The PDK used here is ASAP7 with modified .lib files: the timing, capacitance and power values were changed, while the .lef, .gds and wire RC files are unchanged. All results below are for the modified .lib, and differ from what the original PDK gives.

==> config.mk <==
export PLATFORM = asap7
export DESIGN_NAME = cvm300_pixel_packer_flat
export DESIGN_NICKNAME = d
export VERILOG_FILES = /design/src/rtl/cvm300_pixel_packer_if.sv /design/src/rtl/cvm300_pixel_packer.sv /design/src/flat_wrapper.sv
export SDC_FILE = /design/constraint.sdc
export NUM_CORES = 1
export LEC_CHECK = 0
export BC_NLDM_LIB_FILES = /design/modified/asap7sc7p5t_AO_RVT_FF_nldm_211120.lib /design/modified/asap7sc7p5t_INVBUF_RVT_FF_nldm_220122.lib /design/modified/asap7sc7p5t_OA_RVT_FF_nldm_211120.lib /design/modified/asap7sc7p5t_SIMPLE_RVT_FF_nldm_211120.lib /design/modified/asap7sc7p5t_SEQ_RVT_FF_nldm_220123.lib
export BUFFER_PORTS_ARGS = -buffer_cell BUFx2_ASAP7_75t_R
export CAP_MARGIN = 20
export CORE_MARGIN = 1.2
export CORE_UTILIZATION = 40
export CORNER = BC
export DETAILED_ROUTE_END_ITERATION = 12
export GPL_TIMING_DRIVEN = 0
export PLACE_DENSITY = 0.69
export SLEW_MARGIN = 5
export SYNTH_ARGS = -nofsm -noshare
export SYNTH_HDL_FRONTEND = slang
export SYNTH_SLANG_ARGS = --single-unit
==> constraint.sdc <==
# times in ps, capacitances in fF
create_clock -name CVM300_CLK_OUT_i -period 345 [get_ports CVM300_CLK_OUT_i]
set_input_delay 17.25 -clock CVM300_CLK_OUT_i [delete_from_list [all_inputs] [get_ports CVM300_CLK_OUT_i]]
set_output_delay 17.25 -clock CVM300_CLK_OUT_i [all_outputs]
set_load 2 [all_outputs]
==> src/rtl/cvm300_pixel_packer_if.sv <==
// Signal bundle between the CVM300 capture packer, the sensor pins and the image FIFO write port.
// The slave side is the packer; the master side drives the sensor and FIFO-full inputs.
interface cvm300_pixel_packer_if;
  logic [9:0]  CVM300_D;
  logic        CVM300_Data_valid;
  logic        CVM300_Line_valid;
  logic        arm;
  logic        fifo_full;
  logic [31:0] fifo_din;
  logic        fifo_wr_en;
  logic        frame_done;
  logic [15:0] line_count;
  logic [19:0] word_count;
  logic        line_err;
  logic        overflow;

  modport master (
    output CVM300_D, CVM300_Data_valid, CVM300_Line_valid, arm, fifo_full,
    input  fifo_din, fifo_wr_en, frame_done, line_count, word_count, line_err, overflow
  );

  modport slave (
    input  CVM300_D, CVM300_Data_valid, CVM300_Line_valid, arm, fifo_full,
    output fifo_din, fifo_wr_en, frame_done, line_count, word_count, line_err, overflow
  );
endinterface

==> src/rtl/cvm300_pixel_packer.sv <==
// Captures one CVM300 frame per arm edge, truncates pixels to 8 bits and packs four per FIFO word.
// Tracks pixel/line/word counts and raises sticky line-length and overflow flags.
module cvm300_pixel_packer #(
  parameter int PIX_PER_LINE = 648,
  parameter int LINES        = 488
) (
  input logic                  CVM300_CLK_OUT_i,
  input logic                  write_reset_i,
  cvm300_pixel_packer_if.slave bus
);

  typedef enum logic [1:0] {IDLE, ARMED, CAPTURE, DONE} state_e;

  localparam logic [11:0] PixPerLine    = 12'(PIX_PER_LINE);
  localparam logic [15:0] LinesPerFrame = 16'(LINES);
  localparam logic [11:0] PixCntMax     = 12'hFFF;

  state_e      state_q, state_d;
  logic        armPrev_q;
  logic        lvalPrev_q;
  logic        seenLow_q, seenLow_d;
  logic [1:0]  pixIdx_q, pixIdx_d;
  logic [11:0] pixCnt_q, pixCnt_d;
  logic [23:0] packBuf_q, packBuf_d;
  logic [31:0] fifoDin_q, fifoDin_d;
  logic        fifoWrEn_q, fifoWrEn_d;
  logic        frameDone_q, frameDone_d;
  logic [15:0] lineCount_q, lineCount_d;
  logic [19:0] wordCount_q, wordCount_d;
  logic        lineErr_q, lineErr_d;
  logic        overflow_q, overflow_d;

  logic        lval;
  logic        dval;
  logic [7:0]  pixByte;
  logic        armRise;
  logic        lvalFall;
  logic        takePixel;
  logic        emitReq;
  logic [31:0] emitWord;
  logic        unusedDataLsbs;

  assign lval           = bus.CVM300_Line_valid;
  assign dval           = bus.CVM300_Data_valid;
  assign pixByte        = bus.CVM300_D[9:2];
  assign unusedDataLsbs = ^bus.CVM300_D[1:0];
  assign armRise        = bus.arm & ~armPrev_q;
  assign lvalFall       = lvalPrev_q & ~lval;

  always_comb begin
    state_d     = state_q;
    seenLow_d   = seenLow_q;
    pixIdx_d    = pixIdx_q;
    pixCnt_d    = pixCnt_q;
    packBuf_d   = packBuf_q;
    fifoDin_d   = fifoDin_q;
    fifoWrEn_d  = 1'b0;
    frameDone_d = frameDone_q;
    lineCount_d = lineCount_q;
    wordCount_d = wordCount_q;
    lineErr_d   = lineErr_q;
    overflow_d  = overflow_q;
    takePixel   = 1'b0;
    emitReq     = 1'b0;
    emitWord    = '0;

    case (state_q)
      IDLE, DONE: begin
        if (armRise) begin
          state_d     = ARMED;
          seenLow_d   = 1'b0;
          pixIdx_d    = '0;
          pixCnt_d    = '0;
          packBuf_d   = '0;
          frameDone_d = 1'b0;
          lineCount_d = '0;
          wordCount_d = '0;
          lineErr_d   = 1'b0;
          overflow_d  = 1'b0;
        end
      end
      ARMED: begin
        // The cycle LVAL rises is already part of the first line, so its pixel is kept.
        if (!lval) begin
          seenLow_d = 1'b1;
        end else if (seenLow_q) begin
          state_d   = CAPTURE;
          takePixel = dval;
        end
      end
      CAPTURE: begin
        if (lvalFall) begin
          if (pixCnt_q != PixPerLine) begin
            lineErr_d = 1'b1;
          end
          if (pixIdx_q != 2'd0) begin
            emitReq  = 1'b1;
            emitWord = {8'h00, packBuf_q};
          end
          pixIdx_d    = '0;
          pixCnt_d    = '0;
          packBuf_d   = '0;
          lineCount_d = lineCount_q + 16'd1;
          if (lineCount_d == LinesPerFrame) begin
            state_d     = DONE;
            frameDone_d = 1'b1;
          end
        end else begin
          takePixel = lval & dval;
        end
      end
      default: state_d = IDLE;
    endcase

    if (takePixel) begin
      if (pixCnt_q != PixCntMax) begin
        pixCnt_d = pixCnt_q + 12'd1;
      end
      pixIdx_d = pixIdx_q + 2'd1;
      case (pixIdx_q)
        2'd0: packBuf_d[7:0]   = pixByte;
        2'd1: packBuf_d[15:8]  = pixByte;
        2'd2: packBuf_d[23:16] = pixByte;
        default: begin
          emitReq   = 1'b1;
          emitWord  = {pixByte, packBuf_q};
          packBuf_d = '0;
        end
      endcase
    end

    // Buffer is zeroed after every word, so a flush naturally carries zero upper lanes.
    if (emitReq) begin
      if (bus.fifo_full) begin
        overflow_d = 1'b1;
      end else begin
        fifoWrEn_d  = 1'b1;
        fifoDin_d   = emitWord;
        wordCount_d = wordCount_q + 20'd1;
      end
    end
  end

  always_ff @(posedge CVM300_CLK_OUT_i) begin
    if (write_reset_i) begin
      state_q     <= IDLE;
      armPrev_q   <= 1'b0;
      lvalPrev_q  <= 1'b0;
      seenLow_q   <= 1'b0;
      pixIdx_q    <= '0;
      pixCnt_q    <= '0;
      packBuf_q   <= '0;
      fifoDin_q   <= '0;
      fifoWrEn_q  <= 1'b0;
      frameDone_q <= 1'b0;
      lineCount_q <= '0;
      wordCount_q <= '0;
      lineErr_q   <= 1'b0;
      overflow_q  <= 1'b0;
    end else begin
      state_q     <= state_d;
      armPrev_q   <= bus.arm;
      lvalPrev_q  <= lval;
      seenLow_q   <= seenLow_d;
      pixIdx_q    <= pixIdx_d;
      pixCnt_q    <= pixCnt_d;
      packBuf_q   <= packBuf_d;
      fifoDin_q   <= fifoDin_d;
      fifoWrEn_q  <= fifoWrEn_d;
      frameDone_q <= frameDone_d;
      lineCount_q <= lineCount_d;
      wordCount_q <= wordCount_d;
      lineErr_q   <= lineErr_d;
      overflow_q  <= overflow_d;
    end
  end

  assign bus.fifo_din   = fifoDin_q;
  assign bus.fifo_wr_en = fifoWrEn_q;
  assign bus.frame_done = frameDone_q;
  assign bus.line_count = lineCount_q;
  assign bus.word_count = wordCount_q;
  assign bus.line_err   = lineErr_q;
  assign bus.overflow   = overflow_q;

endmodule
==> src/flat_wrapper.sv <==
// flat-port wrapper written by rule: the top's interface ports become plain ports
module cvm300_pixel_packer_flat 
#(
  parameter int PIX_PER_LINE = 648,
  parameter int LINES        = 488
)
  (CVM300_CLK_OUT_i, write_reset_i, bus_CVM300_D, bus_CVM300_Data_valid, bus_CVM300_Line_valid, bus_arm, bus_fifo_full, bus_fifo_din, bus_fifo_wr_en, bus_frame_done, bus_line_count, bus_word_count, bus_line_err, bus_overflow);
  cvm300_pixel_packer_if bus_i ();
  input logic CVM300_CLK_OUT_i;
  input logic write_reset_i;
  input wire logic [$bits(bus_i.CVM300_D)-1:0] bus_CVM300_D;
  input wire logic [$bits(bus_i.CVM300_Data_valid)-1:0] bus_CVM300_Data_valid;
  input wire logic [$bits(bus_i.CVM300_Line_valid)-1:0] bus_CVM300_Line_valid;
  input wire logic [$bits(bus_i.arm)-1:0] bus_arm;
  input wire logic [$bits(bus_i.fifo_full)-1:0] bus_fifo_full;
  output wire logic [$bits(bus_i.fifo_din)-1:0] bus_fifo_din;
  output wire logic [$bits(bus_i.fifo_wr_en)-1:0] bus_fifo_wr_en;
  output wire logic [$bits(bus_i.frame_done)-1:0] bus_frame_done;
  output wire logic [$bits(bus_i.line_count)-1:0] bus_line_count;
  output wire logic [$bits(bus_i.word_count)-1:0] bus_word_count;
  output wire logic [$bits(bus_i.line_err)-1:0] bus_line_err;
  output wire logic [$bits(bus_i.overflow)-1:0] bus_overflow;
  assign bus_i.CVM300_D = bus_CVM300_D;
  assign bus_i.CVM300_Data_valid = bus_CVM300_Data_valid;
  assign bus_i.CVM300_Line_valid = bus_CVM300_Line_valid;
  assign bus_i.arm = bus_arm;
  assign bus_i.fifo_full = bus_fifo_full;
  assign bus_fifo_din = bus_i.fifo_din;
  assign bus_fifo_wr_en = bus_i.fifo_wr_en;
  assign bus_frame_done = bus_i.frame_done;
  assign bus_line_count = bus_i.line_count;
  assign bus_word_count = bus_i.word_count;
  assign bus_line_err = bus_i.line_err;
  assign bus_overflow = bus_i.overflow;
  cvm300_pixel_packer #(.PIX_PER_LINE(PIX_PER_LINE), .LINES(LINES)) u_core (.CVM300_CLK_OUT_i(CVM300_CLK_OUT_i), .write_reset_i(write_reset_i), .bus(bus_i));
endmodule
==> asap7_excerpts/config.mk <==
# Some lines of asap7/config.mk
# The design's config.mk overrides what is set with ?=.
export DONT_USE_CELLS          = *x1p*_ASAP7* *xp*_ASAP7*
export DONT_USE_CELLS          += SDF* ICG*
export IO_PLACER_H             ?= M4
export IO_PLACER_V             ?= M5
export MIN_ROUTING_LAYER       ?= M2
export MIN_CLK_ROUTING_LAYER   ?= M4
export MAX_ROUTING_LAYER       ?= M7
==> asap7_excerpts/tech.lef <==
# Some lines of asap7/lef/asap7_tech_1x_201209.lef
LAYER M1
  TYPE ROUTING ;
  DIRECTION VERTICAL ;
  PITCH 0.036 ;
  WIDTH 0.018 ;
END M1
LAYER M2
  TYPE ROUTING ;
  DIRECTION HORIZONTAL ;
  WIDTH 0.018 ;
  PITCH 0.045 0.036 ;
END M2
LAYER M3
  TYPE ROUTING ;
  DIRECTION VERTICAL ;
  PITCH 0.036 ;
  WIDTH 0.018 ;
END M3
LAYER M4
  TYPE ROUTING ;
  DIRECTION HORIZONTAL ;
  PITCH 0.048 ;
  WIDTH 0.024 ;
END M4
LAYER M5
  TYPE ROUTING ;
  DIRECTION VERTICAL ;
  PITCH 0.048 ;
  WIDTH 0.024 ;
END M5
LAYER M6
  TYPE ROUTING ;
  DIRECTION HORIZONTAL ;
  PITCH 0.064 ;
  WIDTH 0.032 ;
END M6
LAYER M7
  TYPE ROUTING ;
  DIRECTION VERTICAL ;
  PITCH 0.064 ;
  WIDTH 0.032 ;
  TYPE ROUTING ;
  DIRECTION VERTICAL ;
END M7
# Some lines of asap7/lef/asap7sc7p5t_28_R_1x_220121a.lef
SITE asap7sc7p5t
  CLASS CORE ;
  SIZE 0.054 BY 0.270 ;
END asap7sc7p5t
==> asap7_excerpts/setRC.tcl <==
# Some lines of asap7/setRC.tcl
# Resistance in kohm and capacitance in fF, per um of wire. Final timing uses extracted values instead.
set_layer_rc -layer M2 -resistance 4.62311E-02 -capacitance 1.84542E-01
set_layer_rc -layer M3 -resistance 3.63251E-02 -capacitance 1.53955E-01
set_layer_rc -layer M4 -resistance 2.03083E-02 -capacitance 1.89434E-01
set_layer_rc -layer M5 -resistance 1.93005E-02 -capacitance 1.71593E-01
set_layer_rc -layer M6 -resistance 1.18619E-02 -capacitance 1.76146E-01
set_layer_rc -layer M7 -resistance 1.25311E-02 -capacitance 1.47030E-01
set_wire_rc -signal -resistance 3.23151E-02 -capacitance 1.73323E-01
set_wire_rc -clock -resistance 5.13971E-02 -capacitance 1.44549E-01
==> asap7_excerpts/modified/cells.lib <==
/* modified .lib (not the original values) */
/* Excerpt of the modified library that the flow read. Cells: for some kinds of gate, the type with
   the most total area after synthesis of the first run. Some cells of the worst setup path after
   synthesis of the first run are included. Delay tables are given for some arcs of that path, cut
   to the rows and columns near its slews and loads. Further tables are examples, with their first
   few index points only. All files have the units and conditions of the first. Other cells,
   attributes and tables are omitted. */
/* /design/modified/asap7sc7p5t_AO_RVT_FF_nldm_211120.lib (modified) */
library (asap7sc7p5t_AO_RVT_FF_nldm_211120) {
  delay_model : table_lookup;
  capacitive_load_unit (1,ff);
  leakage_power_unit : "1pW";
  time_unit : "1ps";
  voltage_unit : "1V";
  nom_voltage : 0.77;
  lu_table_template (delay_template_7x7_x1) {
    variable_1 : input_net_transition;
    variable_2 : total_output_net_capacitance;
  }
  cell (AO21x2_ASAP7_75t_R) {
    area : 0.10206;
    pin (Y) {
      direction : output;
      function : "(A1 * A2) + (B)";
      max_capacitance : 92.16;
      timing () {
        related_pin : "A2";
        timing_sense : positive_unate;
        timing_type : combinational;
        cell_rise (delay_template_7x7_x1) {
          index_1 ("5, 10, 20, 40");
          index_2 ("1.44, 2.88");
          values ( \
            "16.2758, 19.0122", \
            "17.9018, 20.595", \
            "20.7121, 23.4339", \
            "24.7767, 27.5422" \
          );
        }
      }
    }
    pin (A1) {
      direction : input;
      capacitance : 0.607242;
    }
    pin (A2) {
      direction : input;
      capacitance : 0.622847;
    }
    pin (B) {
      direction : input;
      capacitance : 0.623095;
    }
  }
  cell (AO22x1_ASAP7_75t_R) {
    area : 0.13122;
    leakage_power () {
      value : 40.9702;
    }
    pin (Y) {
      direction : output;
      function : "(A1 * A2) + (B1 * B2)";
      max_capacitance : 46.08;
    }
    pin (A1) {
      direction : input;
      capacitance : 0.406819;
    }
    pin (A2) {
      direction : input;
      capacitance : 0.442071;
    }
    pin (B1) {
      direction : input;
      capacitance : 0.430696;
    }
    pin (B2) {
      direction : input;
      capacitance : 0.456806;
    }
  }
}
/* /design/modified/asap7sc7p5t_INVBUF_RVT_FF_nldm_220122.lib (modified) */
library (asap7sc7p5t_INVBUF_RVT_FF_nldm_211120) {
  lu_table_template (delay_template_7x7_x1) {
    variable_1 : input_net_transition;
    variable_2 : total_output_net_capacitance;
  }
  power_lut_template (power_template_7x7_x1) {
    variable_1 : input_transition_time;
    variable_2 : total_output_net_capacitance;
  }
  cell (BUFx2_ASAP7_75t_R) {
    area : 0.0729;
    leakage_power () {
      value : 37.4008;
    }
    pin (Y) {
      direction : output;
      function : "A";
      max_capacitance : 92.16;
    }
    pin (A) {
      direction : input;
      capacitance : 0.507797;
    }
  }
  cell (BUFx6f_ASAP7_75t_R) {
    area : 0.1458;
    pin (Y) {
      direction : output;
      function : "A";
      max_capacitance : 184.32;
      timing () {
        related_pin : "A";
        timing_sense : positive_unate;
        timing_type : combinational;
        cell_fall (delay_template_7x7_x1) {
          index_1 ("5, 10, 20, 40, 80");
          index_2 ("2.88, 5.76");
          values ( \
            "18.776, 21.4017", \
            "21.5178, 24.1244", \
            "26.4694, 29.1164", \
            "33.5761, 36.3699", \
            "43.5445, 46.5826" \
          );
        }
      }
    }
    pin (A) {
      direction : input;
      capacitance : 1.17318;
    }
  }
  cell (INVx1_ASAP7_75t_R) {
    area : 0.04374;
    leakage_power () {
      value : 16.3081;
    }
    pin (Y) {
      direction : output;
      function : "!A";
      max_capacitance : 46.08;
      timing () {
        related_pin : "A";
        timing_sense : negative_unate;
        timing_type : combinational;
        cell_rise (delay_template_7x7_x1) {
          index_1 ("5, 10");
          index_2 ("0.72, 1.44, 2.88");
          values ( \
            "7.25876, 10.0188, 15.4234", \
            "9.32443, 12.3691, 17.7494" \
          );
        }
      }
      internal_power () {
        related_pin : "A";
        rise_power (power_template_7x7_x1) {
          index_1 ("5, 10, 20");
          index_2 ("0.72, 1.44, 2.88");
          values ( \
            "0.281005, 0.289409, 0.296305", \
            "0.27056, 0.275618, 0.280737", \
            "0.274208, 0.276185, 0.277834" \
          );
        }
      }
    }
    pin (A) {
      direction : input;
      capacitance : 0.533298;
    }
  }
}
/* /design/modified/asap7sc7p5t_OA_RVT_FF_nldm_211120.lib (modified) */
library (asap7sc7p5t_OA_RVT_FF_nldm_211120) {
  lu_table_template (delay_template_7x7_x1) {
    variable_1 : input_net_transition;
    variable_2 : total_output_net_capacitance;
  }
  power_lut_template (power_template_7x7_x1) {
    variable_1 : input_transition_time;
    variable_2 : total_output_net_capacitance;
  }
  cell (OA211x2_ASAP7_75t_R) {
    area : 0.11664;
    leakage_power () {
      value : 52.7376;
    }
    pin (Y) {
      direction : output;
      function : "(A1 * B * C) + (A2 * B * C)";
      max_capacitance : 92.16;
      timing () {
        related_pin : "A1";
        timing_sense : positive_unate;
        timing_type : combinational;
        cell_rise (delay_template_7x7_x1) {
          index_1 ("5, 10");
          index_2 ("1.44, 2.88, 5.76");
          values ( \
            "18.9718, 21.7986, 26.4674", \
            "20.3631, 23.0961, 27.7874" \
          );
        }
      }
      internal_power () {
        related_pin : "C";
        when : "(!A1 * A2 * B)";
        rise_power (power_template_7x7_x1) {
          index_1 ("5, 10, 20");
          index_2 ("1.44, 2.88");
          values ( \
            "0.309595, 0.317688", \
            "0.306724, 0.314543", \
            "0.30316, 0.309766" \
          );
        }
      }
    }
    pin (A1) {
      direction : input;
      capacitance : 0.400463;
    }
    pin (A2) {
      direction : input;
      capacitance : 0.42211;
    }
    pin (B) {
      direction : input;
      capacitance : 0.323393;
    }
    pin (C) {
      direction : input;
      capacitance : 0.330973;
    }
  }
}
/* /design/modified/asap7sc7p5t_SIMPLE_RVT_FF_nldm_211120.lib (modified) */
library (asap7sc7p5t_SIMPLE_RVT_FF_nldm_250407) {
  lu_table_template (delay_template_7x7) {
    variable_1 : input_net_transition;
    variable_2 : total_output_net_capacitance;
  }
  cell (AND2x2_ASAP7_75t_R) {
    area : 0.08748;
    cell_leakage_power : 73.1116;
    leakage_power () {
      value : 73.1116;
    }
    pin (Y) {
      direction : output;
      function : "(A * B)";
      max_capacitance : 92.16;
    }
    pin (A) {
      direction : input;
      capacitance : 0.531595;
    }
    pin (B) {
      direction : input;
      capacitance : 0.54239;
    }
  }
  cell (AND4x1_ASAP7_75t_R) {
    area : 0.10206;
    pin (Y) {
      direction : output;
      function : "(A * B * C * D)";
      max_capacitance : 46.08;
      timing () {
        related_pin : "B";
        timing_sense : positive_unate;
        timing_type : combinational;
        cell_rise (delay_template_7x7) {
          index_1 ("10, 20");
          index_2 ("0.72, 1.44");
          values ( \
            "21.8855, 24.858", \
            "23.9133, 26.8794" \
          );
        }
      }
    }
    pin (A) {
      direction : input;
      capacitance : 0.618135;
    }
    pin (B) {
      direction : input;
      capacitance : 0.577027;
    }
    pin (C) {
      direction : input;
      capacitance : 0.575384;
    }
    pin (D) {
      direction : input;
      capacitance : 0.592253;
    }
  }
  cell (NAND2x1_ASAP7_75t_R) {
    area : 0.08748;
    cell_leakage_power : 43.8137;
    leakage_power () {
      value : 43.8137;
    }
    pin (Y) {
      direction : output;
      function : "(!A) + (!B)";
      max_capacitance : 46.08;
      timing () {
        related_pin : "A";
        timing_sense : negative_unate;
        timing_type : combinational;
        cell_rise (delay_template_7x7) {
          index_1 ("5, 10, 20");
          index_2 ("0.72, 1.44");
          values ( \
            "10.9345, 13.7577", \
            "13.2455, 16.0856", \
            "17.335, 20.7142" \
          );
        }
      }
    }
    pin (A) {
      direction : input;
      capacitance : 0.830815;
    }
    pin (B) {
      direction : input;
      capacitance : 0.832023;
    }
  }
  cell (NOR2x1_ASAP7_75t_R) {
    area : 0.08748;
    cell_leakage_power : 36.2396;
    leakage_power () {
      value : 36.2396;
    }
    pin (Y) {
      direction : output;
      function : "(!A * !B)";
      max_capacitance : 46.08;
      timing () {
        related_pin : "A";
        timing_sense : negative_unate;
        timing_type : combinational;
        cell_rise (delay_template_7x7) {
          index_1 ("5, 10, 20");
          index_2 ("0.72, 1.44");
          values ( \
            "6.93307, 8.86336", \
            "8.1784, 10.1703", \
            "9.78279, 12.1577" \
          );
        }
      }
    }
    pin (A) {
      direction : input;
      capacitance : 1.08944;
    }
    pin (B) {
      direction : input;
      capacitance : 1.10419;
    }
  }
  cell (OR3x1_ASAP7_75t_R) {
    area : 0.08748;
    cell_leakage_power : 34.9472;
    leakage_power () {
      value : 34.9472;
    }
    pin (Y) {
      direction : output;
      function : "(A) + (B) + (C)";
      max_capacitance : 46.08;
    }
    pin (A) {
      direction : input;
      capacitance : 0.594862;
    }
    pin (B) {
      direction : input;
      capacitance : 0.558;
    }
    pin (C) {
      direction : input;
      capacitance : 0.588104;
    }
  }
  cell (OR4x1_ASAP7_75t_R) {
    area : 0.10206;
    pin (Y) {
      direction : output;
      function : "(A) + (B) + (C) + (D)";
      max_capacitance : 46.08;
      timing () {
        related_pin : "B";
        timing_sense : positive_unate;
        timing_type : combinational;
        cell_fall (delay_template_7x7) {
          index_1 ("5, 10, 20, 40");
          index_2 ("1.44, 2.88, 5.76");
          values ( \
            "36.204, 42.5985, 53.3641", \
            "37.4834, 43.8767, 54.6479", \
            "40.3845, 46.7809, 57.563", \
            "45.7722, 52.2653, 63.1934" \
          );
        }
      }
    }
    pin (A) {
      direction : input;
      capacitance : 0.597806;
    }
    pin (B) {
      direction : input;
      capacitance : 0.558417;
    }
    pin (C) {
      direction : input;
      capacitance : 0.557224;
    }
    pin (D) {
      direction : input;
      capacitance : 0.573703;
    }
  }
  cell (XNOR2x1_ASAP7_75t_R) {
    area : 0.17496;
    pin (Y) {
      direction : output;
      function : "(A * B) + (!A * !B)";
      max_capacitance : 46.08;
      timing () {
        related_pin : "B";
        timing_sense : non_unate;
        timing_type : combinational;
        cell_rise (delay_template_7x7) {
          index_1 ("20, 40");
          index_2 ("0.72, 1.44");
          values ( \
            "9.43443, 11.4605", \
            "11.8324, 14.2593" \
          );
        }
      }
    }
    pin (A) {
      direction : input;
      capacitance : 1.5131;
    }
    pin (B) {
      direction : input;
      capacitance : 1.52932;
    }
  }
  cell (XNOR2x2_ASAP7_75t_R) {
    area : 0.16038;
    cell_leakage_power : 129.667;
    leakage_power () {
      value : 129.667;
    }
    pin (Y) {
      direction : output;
      function : "(A * B) + (!A * !B)";
      max_capacitance : 92.16;
    }
    pin (A) {
      direction : input;
      capacitance : 0.974016;
    }
    pin (B) {
      direction : input;
      capacitance : 0.912906;
    }
  }
}
/* /design/modified/asap7sc7p5t_SEQ_RVT_FF_nldm_220123.lib (modified) */
library (asap7sc7p5t_SEQ_RVT_FF_nldm_220123) {
  lu_table_template (delay_template_7x7) {
    variable_1 : input_net_transition;
    variable_2 : total_output_net_capacitance;
  }
  power_lut_template (passive_power_template_7x1) {
    variable_1 : input_transition_time;
  }
  cell (DFFHQNx1_ASAP7_75t_R) {
    area : 0.2916;
    leakage_power () {
      value : 96.4467;
    }
    pin (QN) {
      direction : output;
      function : "IQN";
      max_capacitance : 46.08;
      timing () {
        related_pin : "CLK";
        timing_sense : non_unate;
        timing_type : rising_edge;
        cell_fall (delay_template_7x7) {
          index_1 ("5, 10, 20");
          index_2 ("0.72, 1.44, 2.88");
          values ( \
            "53.4869, 59.4097, 68.9987", \
            "56.0184, 61.9464, 71.5377", \
            "60.5253, 66.4549, 76.0361" \
          );
        }
      }
    }
    pin (CLK) {
      direction : input;
      capacitance : 0.365407;
      internal_power () {
        when : "(!D * !QN)";
        fall_power (passive_power_template_7x1) {
          index_1 ("5, 10");
          values ( \
            "1.10951, 1.10055" \
          );
        }
      }
    }
    pin (D) {
      direction : input;
      capacitance : 0.434945;
    }
    ff (IQN,IQNN) {
      clocked_on : "CLK";
      next_state : "!D";
    }
  }
}
(results with the modified .lib)
[Yosys cells after proc, flatten, opt, wreduce, memory -nomap -nowiden]
Index checks and enable logic that the tools add are counted.
Cells by class
  add/subtract/negate cells: 4
  $mul: 0
  div/mod/pow operators: 0
  magnitude comparators: 0
  equality and inequality tests: 17
  shifts and indexed selects: 0
  muxes and demuxes: 57
  bitwise gates (word level): 7
  reductions and logical operators: 19
Operators with widths (count)
  2-to-1 mux 32 bit: 4
  2-to-1 mux 24 bit: 4
  2-to-1 mux 20 bit: 4
  2-to-1 mux 12 bit: 4
  one-hot mux 24 bit (2 select lines): 1
  one-hot mux 8 bit (2 select lines): 3
  2-to-1 mux 16 bit: 2
  one-hot mux 16 bit (2 select lines): 1
  one-hot mux 12 bit (2 select lines): 1
  adder 20 x 1 -> 20 bit, second input constant: 1
  2-to-1 mux 1 bit: 19
  adder 16 x 1 -> 16 bit, second input constant: 1
  == test 16 x 9 -> 1 bit, second input constant: 1
  2-to-1 mux 2 bit: 8
  adder 12 x 1 -> 12 bit, second input constant: 1
  != test 12 x 10 -> 1 bit, second input constant: 1
  != test 12 bit, second input constant: 1
  != test 2 x 1 -> 1 bit, second input constant: 5
  OR reduction 2 bit: 5
  AND reduction 3 bit: 3
  one-hot mux 1 bit (2 select lines): 4
  AND reduction 4 bit: 2
  == test 2 bit, second input constant: 3
  != test 3 x 1 -> 1 bit, second input constant: 2
  13 further kinds: 23
Word-level totals
  flip-flop bits (word level): 115
  latch bits: 0
  bits in writable memories: 0
  memory bits (read-only): 0
  input port bits: 16
  output and inout bits: 72
  word-level logic and storage cells: 118
  memories: 0

[Logic depth before layout (Yosys ltp)]
Gate-level depths: netlist of the first run.
  depth after elaboration: 8
  mapped depth: 9
  depth with buffers taken out: 6

[Worst setup path after synthesis of the first run]
No wires, ideal clock.
  kind: register to register
  start: register u_core.lineCount_q[3] (netlist: u_core.bus.line_count[3])
  end: register u_core.state_q[0]
  library setup time: 24.9 ps
  arrival time: 299.5 ps
  setup slack: 20.6 ps
  cell stages (with the launch flop): 9
  buffers on the path: 2
  cell sequence: DFFHQNx1 -> BUFx6f -> OR5x1 -> BUFx6f -> OR4x1 -> OR3x2 -> XNOR2x1 -> AND4x1 -> AO21x2
On the way
  word-level cells in the longest chain between the ends: 4
Ends and longest elaborated chain
  from (decl): RTL line cvm300_pixel_packer.sv:28  | logic [15:0] lineCount_q, lineCount_d;
  from (signal assigned): RTL line cvm300_pixel_packer.sv:171  | lineCount_q <= lineCount_d;
  adder 16 x 1 -> 16 bit: RTL line cvm300_pixel_packer.sv:103  | lineCount_d = lineCount_q + 16'd1;
  == test 16 x 9 -> 1 bit: RTL line cvm300_pixel_packer.sv:104  | if (lineCount_d == LinesPerFrame) begin
  != test 2 x 1 -> 1 bit (no line)
  AND reduction 5 bit (no line)
  to (signal assigned): RTL line cvm300_pixel_packer.sv:161  | state_q <= state_d;
  to (decl): RTL line cvm300_pixel_packer.sv:18  | state_e state_q, state_d;
Every way passes these cells.
A chain may end at the register's enable or synchronous reset.

[Worst setup path in the final report of the first run]
  start: register u_core.state_q[0]
  end: register u_core.wordCount_q[10] (netlist: u_core.bus.word_count[10])
On the way
  word-level cells in the longest chain between the ends: 5
  elaborated cells between the ends (all ways): 12
  classes of those cells: eq/ne (3); mux (7); reduce/logical (2)
Ends and longest elaborated chain
  == test 2 bit / logical NOT 2 bit (equally long branches): RTL line cvm300_pixel_packer.sv:67  | case (state_q)
  OR reduction 2 bit / 2-to-1 mux 1 bit (equally long branches): RTL line cvm300_pixel_packer.sv:67
  2-to-1 mux 20 bit / 2-to-1 mux 1 bit (equally long branches): RTL line cvm300_pixel_packer.sv:67, cvm300_pixel_packer.sv:120
  2-to-1 mux 20 bit / 2-to-1 mux 1 bit (equally long branches): RTL line cvm300_pixel_packer.sv:134, cvm300_pixel_packer.sv:115
  2-to-1 mux 20 bit *: RTL line cvm300_pixel_packer.sv:133  | if (emitReq) begin
  to (signal assigned): RTL line cvm300_pixel_packer.sv:172  | wordCount_q <= wordCount_d;
  to (decl): RTL line cvm300_pixel_packer.sv:29  | logic [19:0] wordCount_q, wordCount_d;
Mark *: on every way between the ends. The rest lies on a longest branch, timed or not.

[Use of the excerpt's cells after synthesis of the first run]
Cells by type
  DFFHQNx1: count 115, area 33.534 µm²
  INVx1: count 106, area 4.636 µm²
  OA211x2: count 34, area 3.966 µm²
  BUFx2: count 53, area 3.864 µm²
  AND2x2: count 40, area 3.499 µm²
  AO22x1: count 25, area 3.280 µm²
  NAND2x1: count 34, area 2.974 µm²
  OR3x1: count 31, area 2.712 µm²
  OR4x1: count 18, area 1.837 µm²
  NOR2x1: count 17, area 1.487 µm²
  XNOR2x2: count 6, area 0.962 µm²
  BUFx6f: count 3, area 0.437 µm²
  AND4x1: count 4, area 0.408 µm²
  AO21x2: count 3, area 0.306 µm²
  XNOR2x1: count 1, area 0.175 µm²
  types not in the excerpt (19): count 174, area 18.385 µm²
  all cells: count 664, area 82.464 µm²

[Worst setup path after synthesis of the first run, arc by arc]
No wires, ideal clock.
Start of the path
  kind: register to register
  clock arrival at the launching flip-flop: 0.0 ps
Arcs
  DFFHQNx1: timing arc CLK->QN, transitions rise->fall, input slew 0.0 ps, fanout 1, output load 1.17 fF, arc delay 54.7 ps, arrival at the output 54.7 ps
  BUFx6f: timing arc A->Y, transitions fall->fall, input slew 26.0 ps, fanout 8, output load 5.02 fF, arc delay 30.6 ps, arrival at the output 85.3 ps
  OR5x1: timing arc D->Y, transitions fall->fall, input slew 13.4 ps, fanout 1, output load 1.17 fF, arc delay 46.9 ps, arrival at the output 132.2 ps
  BUFx6f: timing arc A->Y, transitions fall->fall, input slew 19.3 ps, fanout 7, output load 4.50 fF, arc delay 27.6 ps, arrival at the output 159.8 ps
  OR4x1: timing arc B->Y, transitions fall->fall, input slew 12.2 ps, fanout 6, output load 3.42 fF, arc delay 46.5 ps, arrival at the output 206.3 ps
  OR3x2: timing arc C->Y, transitions fall->fall, input slew 32.4 ps, fanout 3, output load 3.04 fF, arc delay 43.6 ps, arrival at the output 249.9 ps
  XNOR2x1: timing arc B->Y, transitions fall->rise, input slew 20.3 ps, fanout 2, output load 1.04 fF, arc delay 10.4 ps, arrival at the output 260.3 ps
  AND4x1: timing arc B->Y, transitions rise->rise, input slew 17.6 ps, fanout 1, output load 0.62 fF, arc delay 23.0 ps, arrival at the output 283.3 ps
  AO21x2: timing arc A2->Y, transitions rise->rise, input slew 10.5 ps, fanout 1, output load 0.43 fF, arc delay 16.2 ps, arrival at the output 299.5 ps
At the end point
  arrival time: 299.5 ps
  data required time: 320.1 ps
  setup slack: 20.6 ps

(results with the modified .lib)
==> results of run 1 <==
[sequential cells by signal (all words and copies together), names as in the netlist]
register,cells
u_core.bus.overflow,1
u_core.bus.word_count,20
u_core.state_q,2
u_core.packBuf_q,24
u_core.bus.fifo_wr_en,1
u_core.seenLow_q,1
u_core.armPrev_q,1
u_core.lvalPrev_q,1
u_core.bus.line_count,16
u_core.bus.frame_done,1
u_core.bus.line_err,1
u_core.bus.fifo_din,32
u_core.pixCnt_q,12
u_core.pixIdx_q,2
[stage by stage]
stage / cell area, µm² / cells / total power, mW / hold slack (ps) / util
final: 101 / 937 / 1.78 / 2.60 / 0.502
after global routing: 101 / 937 / 1.82 / 1.31 / 0.502
after CTS: 101 / 934 / 1.78 / 1.19 / 0.501
after detailed placement: 91.5 / 851 / 1.13 / 42.9 / 0.456
after global placement: 91.5 / 851 / 1.13 / 42.1 / 0.456
after floorplan: 82.5 / 664 / 1.09 / 14.5 / -
[kinds of logic after synthesis]
logic type / Yosys count / share of synthesized area
DFF: 115 / 0.407
AOI/OAI and AO/OA: 169 / 0.235
xor gates and xnor gates: 7 / 0.0138
and+or+nand+nor: 204 / 0.229
buffers and inverters: 169 / 0.115
[worst reg2reg max path: stages, from the launching register on]
cell,delay (ps)
DFFHQNx1,61
BUFx3,34
INVx2,13
OR4x1,52
AO211x2,34
BUFx2,44
AOI211x1,29
AND5x1,35
OA21x2,15
[routing by layer]
| metal | track usage | wire length (µm) | part of all wire |
|---|---|---|---|
| M2 | 0.181 | 728 | 0.41 |
| M3 | 0.148 | 832 | 0.47 |
| M4 | 0.0283 | 165 | 0.094 |
| M5 | 0.0180 | 34 | 0.019 |
| M6 | 0 | 0 | 0 |
| M7 | 0 | 0 | 0 |
[cell usage after synthesis (17+ instances only)]
master	n	area (µm²)
NAND2x1	34	2.97
AO21x1	35	3.06
BUFx2	53	3.86
NOR2x1	17	1.49
AO22x1	25	3.28
OR2x2	20	1.75
DFFHQNx1	115	33.5
AOI21x1	19	2.22
OR4x1	18	1.84
OA211x2	34	3.97
OR3x1	31	2.71
AND2x2	40	3.50
INVx1	106	4.64
AND3x1	22	1.92
OA21x2	24	2.45
[timing repair]
| item | 4_1_cts | 5_1_grt |
|---|---|---|
| hold endpoints to repair | 68 | 1 |
| setup buffers | 0 | 2 |
| hold buffers | 51 | 1 |
| endpoints found under the setup margin | 0 | 1 |
[how the worst max path moves through the flow]
stage | start | end | slack, ps
final | u_core.state_q[0] | u_core.bus.word_count[10] | 13
after global routing | u_core.state_q[0] | u_core.packBuf_q[6] | 1
after CTS | u_core.state_q[1] | u_core.bus.word_count[19] | 10
after detailed placement | u_core.state_q[1] | u_core.bus.word_count[19] | 7
after global placement | u_core.state_q[1] | u_core.bus.word_count[17] | 6
after floorplan | u_core.bus.line_count[3] | u_core.state_q[0] | 21
[power by group through the flow]
stage | registers (mW) | clock network (mW) | logic, mW
after floorplan | 0.849 | 0 | 0.245
after global placement | 0.850 | 0 | 0.284
after detailed placement | 0.850 | 0 | 0.285
after CTS | 0.821 | 0.656 | 0.302
after global routing | 0.819 | 0.677 | 0.324
final | 0.819 | 0.654 | 0.310
[final cells by class]
type	count	area, µm²
inverters	107	4.69
clock inverters	11	0.991
clock buffers	21	4.36
plain buffers	62	4.83
multi-input cells	380	39.4
fillers	992	100
flip-flops and latches	115	33.5
repair buffers	137	10.0
well taps	104	3.03
==> impl_metrics.ini, run 1 <==
[hold_path]
hp-class = input pin to flop
hold_end = u_core.pixIdx_q[1]
hold_path_depth = 5
hold_start = write_reset_i

[sta]
setup_tns_ps = 0
fin_ws_ps = 12.9
setup_viol = 0
timing.final.crit_share = 0.963
finClkSkew_ps = 7.37
period_minus_slack_ps = 332
tightest_slew_ps = 96.1
fmax_ghz = 3.01
grt_setup_unrepaired = no
finalHoldViolCount = 0
slew_violations = 0
slew-limit-headroom = 0.700

[power_and_ir_drop]
power_frac_seq = 0.459
leakage_nw = 38.5
power.share.clock = 0.367
internal_power_mw = 1.43
switching_share = 0.197
ir_worst_vdd_mv = 5.00
power_density_mw_per_mm2 = 17700
share_comb_of_total_power = 0.174
switchingPower_mw = 0.352

[setup_path]
worstSetupPathDepth = 8
crit_required_ps = 431
r2r_start = u_core.state_q[0]
path_max_fanout = 10
r2r_cells = 8
reg2reg_to = u_core.bus.word_count[10]
worst_setup_path_start_kind = flop
end_kind = flop
crit_buf_inv = 3
path_cells = BUFx3 > INVx2 > OR4x1 > AO211x2 > BUFx2 > AOI211x1 > AND5x1 > OA21x2
cpLargestDelayFamily = buffers and inverters
path_class = flop to flop
rrSetupSlack_ps = 13
critPathArrivalTime_ps = 418
crit_slowest_cell = DFFHQNx1
critPathMaxStageDelay_ps = 61

[layout]
layout_common_cells = 188 x BUFx2, 115 x DFFHQNx1, 106 x INVx1, 40 x AND2x2, 35 x AO21x1
diodes = 0
layout_commonest_cell = BUFx2
synthToLayoutAreaGrowth_pct = 22.3
final_net_count = 836
final_layout_size_suffix_gt1_frac = 0.437

[global_route]
first_global_vias = 5567
overflow = 0
grt_pass1_wl_um = 2760
grt_max_degree = 17
gr-usage-all-layers = 0.0768

[run]
max_cap_violations = 0

[clocking]
clk_pin_slew_ps = 18
cts_buffers = 17
cts_tree = done
h-tree-depth = 4
cts.path.max_buffers = 2
clock_latency_ps = 101
cts_resized = 0
cts.sinks = 115
root_buffer = BUFx4

[place]
dp_hpwl_um = 1250
gp_congestion = 0.559
pre_cts_ws_ps = 7.21
numPortBuffers = 83

[drt]
final_antenna_net_count = 0
wirelength_um = 1760
first_iter_violations = 170
num_vias = 6238
drc_errors = 0
firstDrtPassIters = 4
viasPerCell = 6.66
avgRoutedWirePerCell_um = 1.88

[yosys]
synthArstFlopShare = 0
synthFlopType = DFFHQNx1
syn-instance-count = 664
synth_cell_types = 34
netlist_area_um2 = 82.5
yosys_warnings = 1
postSynthAreaPerCell_um2 = 0.124
synth-seq-area-share = 0.407
syn_nets = 680
ys_ff_latch = 115

[die]
die_w_um = 16.8
die_height_um = 16.8
coreArea_um2 = 201
dieArea_um2 = 281
initial_utilization = 0.410
ios = 88
rows = 52

[status]
outcome = complete, no violations
Note: power is estimated with default switching activity, not from simulation.
==> run 2: changes to the inputs <==
- CORE_ASPECT_RATIO: default -> 0.7
(results with the modified .lib)
==> run 2 against run 1 <==
Compared with the run above:
- non-clock buffer count fell by 4
- clock skew fell by 2.5 ps
- total power shrank 2.4%
- first-iteration DRC count shrank 19%
- cell count fell by 2.3%
- sequential cell count stayed put
- critical endpoint is now u_core.bus.line_count[6]
==> impl_metrics.ini, run 2 (same netlist as run 1, synthesis figures left out) <==
[status]
outcome = complete, no violations

[layout]
largest_register_ff_count = 32
final_net_count = 832
layout_commonest_cell = BUFx2
diodes = 0
fillers = 1002
final_layout_size_suffix_gt1_frac = 0.434
layout_common_cells = 186 x BUFx2, 115 x DFFHQNx1, 106 x INVx1, 40 x AND2x2, 35 x AO21x1
final_util = 0.502
synthToLayoutAreaGrowth_pct = 21.0
final_cells = 915

[sta]
finalHoldViolCount = 0
setup_viol = 0
timing.final.crit_share = 0.970
setup_tns_ps = 0
grt_setup_unrepaired = no
tightest_slew_ps = 94.4
slew_violations = 0
period_minus_slack_ps = 335
slew-limit-headroom = 0.705
fmax_ghz = 2.99
finClkSkew_ps = 4.92
fin_ws_ps = 10.5

[setup_path]
path_cells = BUFx3 > INVx2 > OR4x1 > BUFx3 > NOR2x1 > BUFx2 > OAI21x1 > AO21x1 > NAND2x1
cp-startpoint = u_core.state_q[0]
critPathMaxStageDelay_ps = 61
path_class = flop to flop
critPathArrivalTime_ps = 417
crit_required_ps = 428
end_kind = flop
r2r_start = u_core.state_q[0]
crit_buf_inv = 4
cpLargestDelayFamily = buffers and inverters
cpMostUsedCell = BUFx3
rrSetupSlack_ps = 10
worst_setup_path_start_kind = flop
crit_slowest_cell = DFFHQNx1
path_max_fanout = 10

[power_and_ir_drop]
internal_power_mw = 1.40
power_density_mw_per_mm2 = 17400
leakage_nw = 38.3
power_frac_seq = 0.471
ir_worst_vdd_mv = 5.45
switchingPower_mw = 0.343
power.share.clock = 0.352
finalPower_mw = 1.74
share_comb_of_total_power = 0.177
switching_share = 0.197

[die]
rows = 43
initial_utilization = 0.415
die_w_um = 19.6
die_height_um = 14.4
dieArea_um2 = 282
coreArea_um2 = 199
ios = 88

[place]
numPortBuffers = 83
gp_congestion = 0.547
pre_cts_ws_ps = 7.67
dp_hpwl_um = 1280
dp_cells = 833

[clocking]
clock_latency_ps = 98
cts.sinks = 115
cts.path.max_buffers = 2
h-tree-depth = 4
cts_buffers = 17
cts_tree = done
root_buffer = BUFx4
clk_pin_slew_ps = 17

[global_route]
grt_max_degree = 17
overflow = 0
gr-usage-all-layers = 0.0787
grt_pass1_wl_um = 2870
first_global_vias = 5615

[drt]
first_iter_violations = 137
viasPerCell = 6.90
num_vias = 6311
wirelength_um = 1790
avgRoutedWirePerCell_um = 1.96
drc_errors = 0
final_antenna_net_count = 0
firstDrtPassIters = 3

[hold_path]
hp-class = input pin to flop
hold_start = bus_fifo_full

[run]
max_cap_violations = 0
-- run 2: metrics by stage --
step / hold slack, ps / area (µm²)
2_1_floorplan: 14.5 / 82.5
3_3_place_gp: 41.6 / 91.0
3_5_place_dp: 41.9 / 91.0
4_1_cts: 5.74 / 99.7
5_1_grt: 6.23 / 99.8
6_report: 7.69 / 99.8
-- run 2: path summary, 6_finish.rpt --
check | endpoint | cells past startpoint
max reg2reg | u_core.bus.line_count[6] | 9
min | u_core.bus.overflow | 5
max | u_core.bus.line_count[6] | 9
min reg2reg | u_core.bus.word_count[5] | 1
-- run 2: final cells by class --
class,instances,area [µm²],share of cell area
Buffer,61,4.77,0.0478
Clock buffer,21,4.16,0.0417
Clock inverter,11,0.846,0.00848
Inverter,107,4.69,0.0471
Multi-Input combinational cell,380,39.4,0.395
Sequential cell,115,33.5,0.336
Tap cell,86,2.51,0.0251
Timing Repair Buffer,134,9.84,0.0987
-- run 2: power by group through the flow --
stage                     Combinational (mW)  Clock (mW)  Sequential [mW]
after floorplan                        0.245           0            0.849
after global placement                 0.284           0            0.850
after detailed placement               0.285           0            0.850
after CTS                              0.299       0.615            0.821
after global routing                   0.322       0.634            0.820
final                                  0.308       0.612            0.820
-- run 2: repair_timing --
action                                  CTS  global route
hold buffers                             50             0
endpoints found under the setup margin    0             6
hold endpoints to repair                 65             0
gates resized for setup                   0             1
setup buffers                             0             1
-- run 2: worst reg2reg max path, stage delays in order, from the launching register on --
cell,delay [ps]
DFFHQNx1,61
BUFx3,33
INVx2,14
OR4x1,55
BUFx3,47
NOR2x1,21
BUFx2,45
OAI21x1,13
AO21x1,18
NAND2x1,12
-- run 2: layer usage --
metal / track usage / routed length [µm] / vias to the layer above / share of wire
M1: - / - / 2520 / -
M2: 0.200 / 781 / 3378 / 0.44
M3: 0.134 / 767 / 340 / 0.43
M4: 0.0291 / 175 / 73 / 0.098
M5: 0.0245 / 64 / 0 / 0.036
M6: 0 / 0 / 0 / 0
M7: 0 / 0 / - / 0
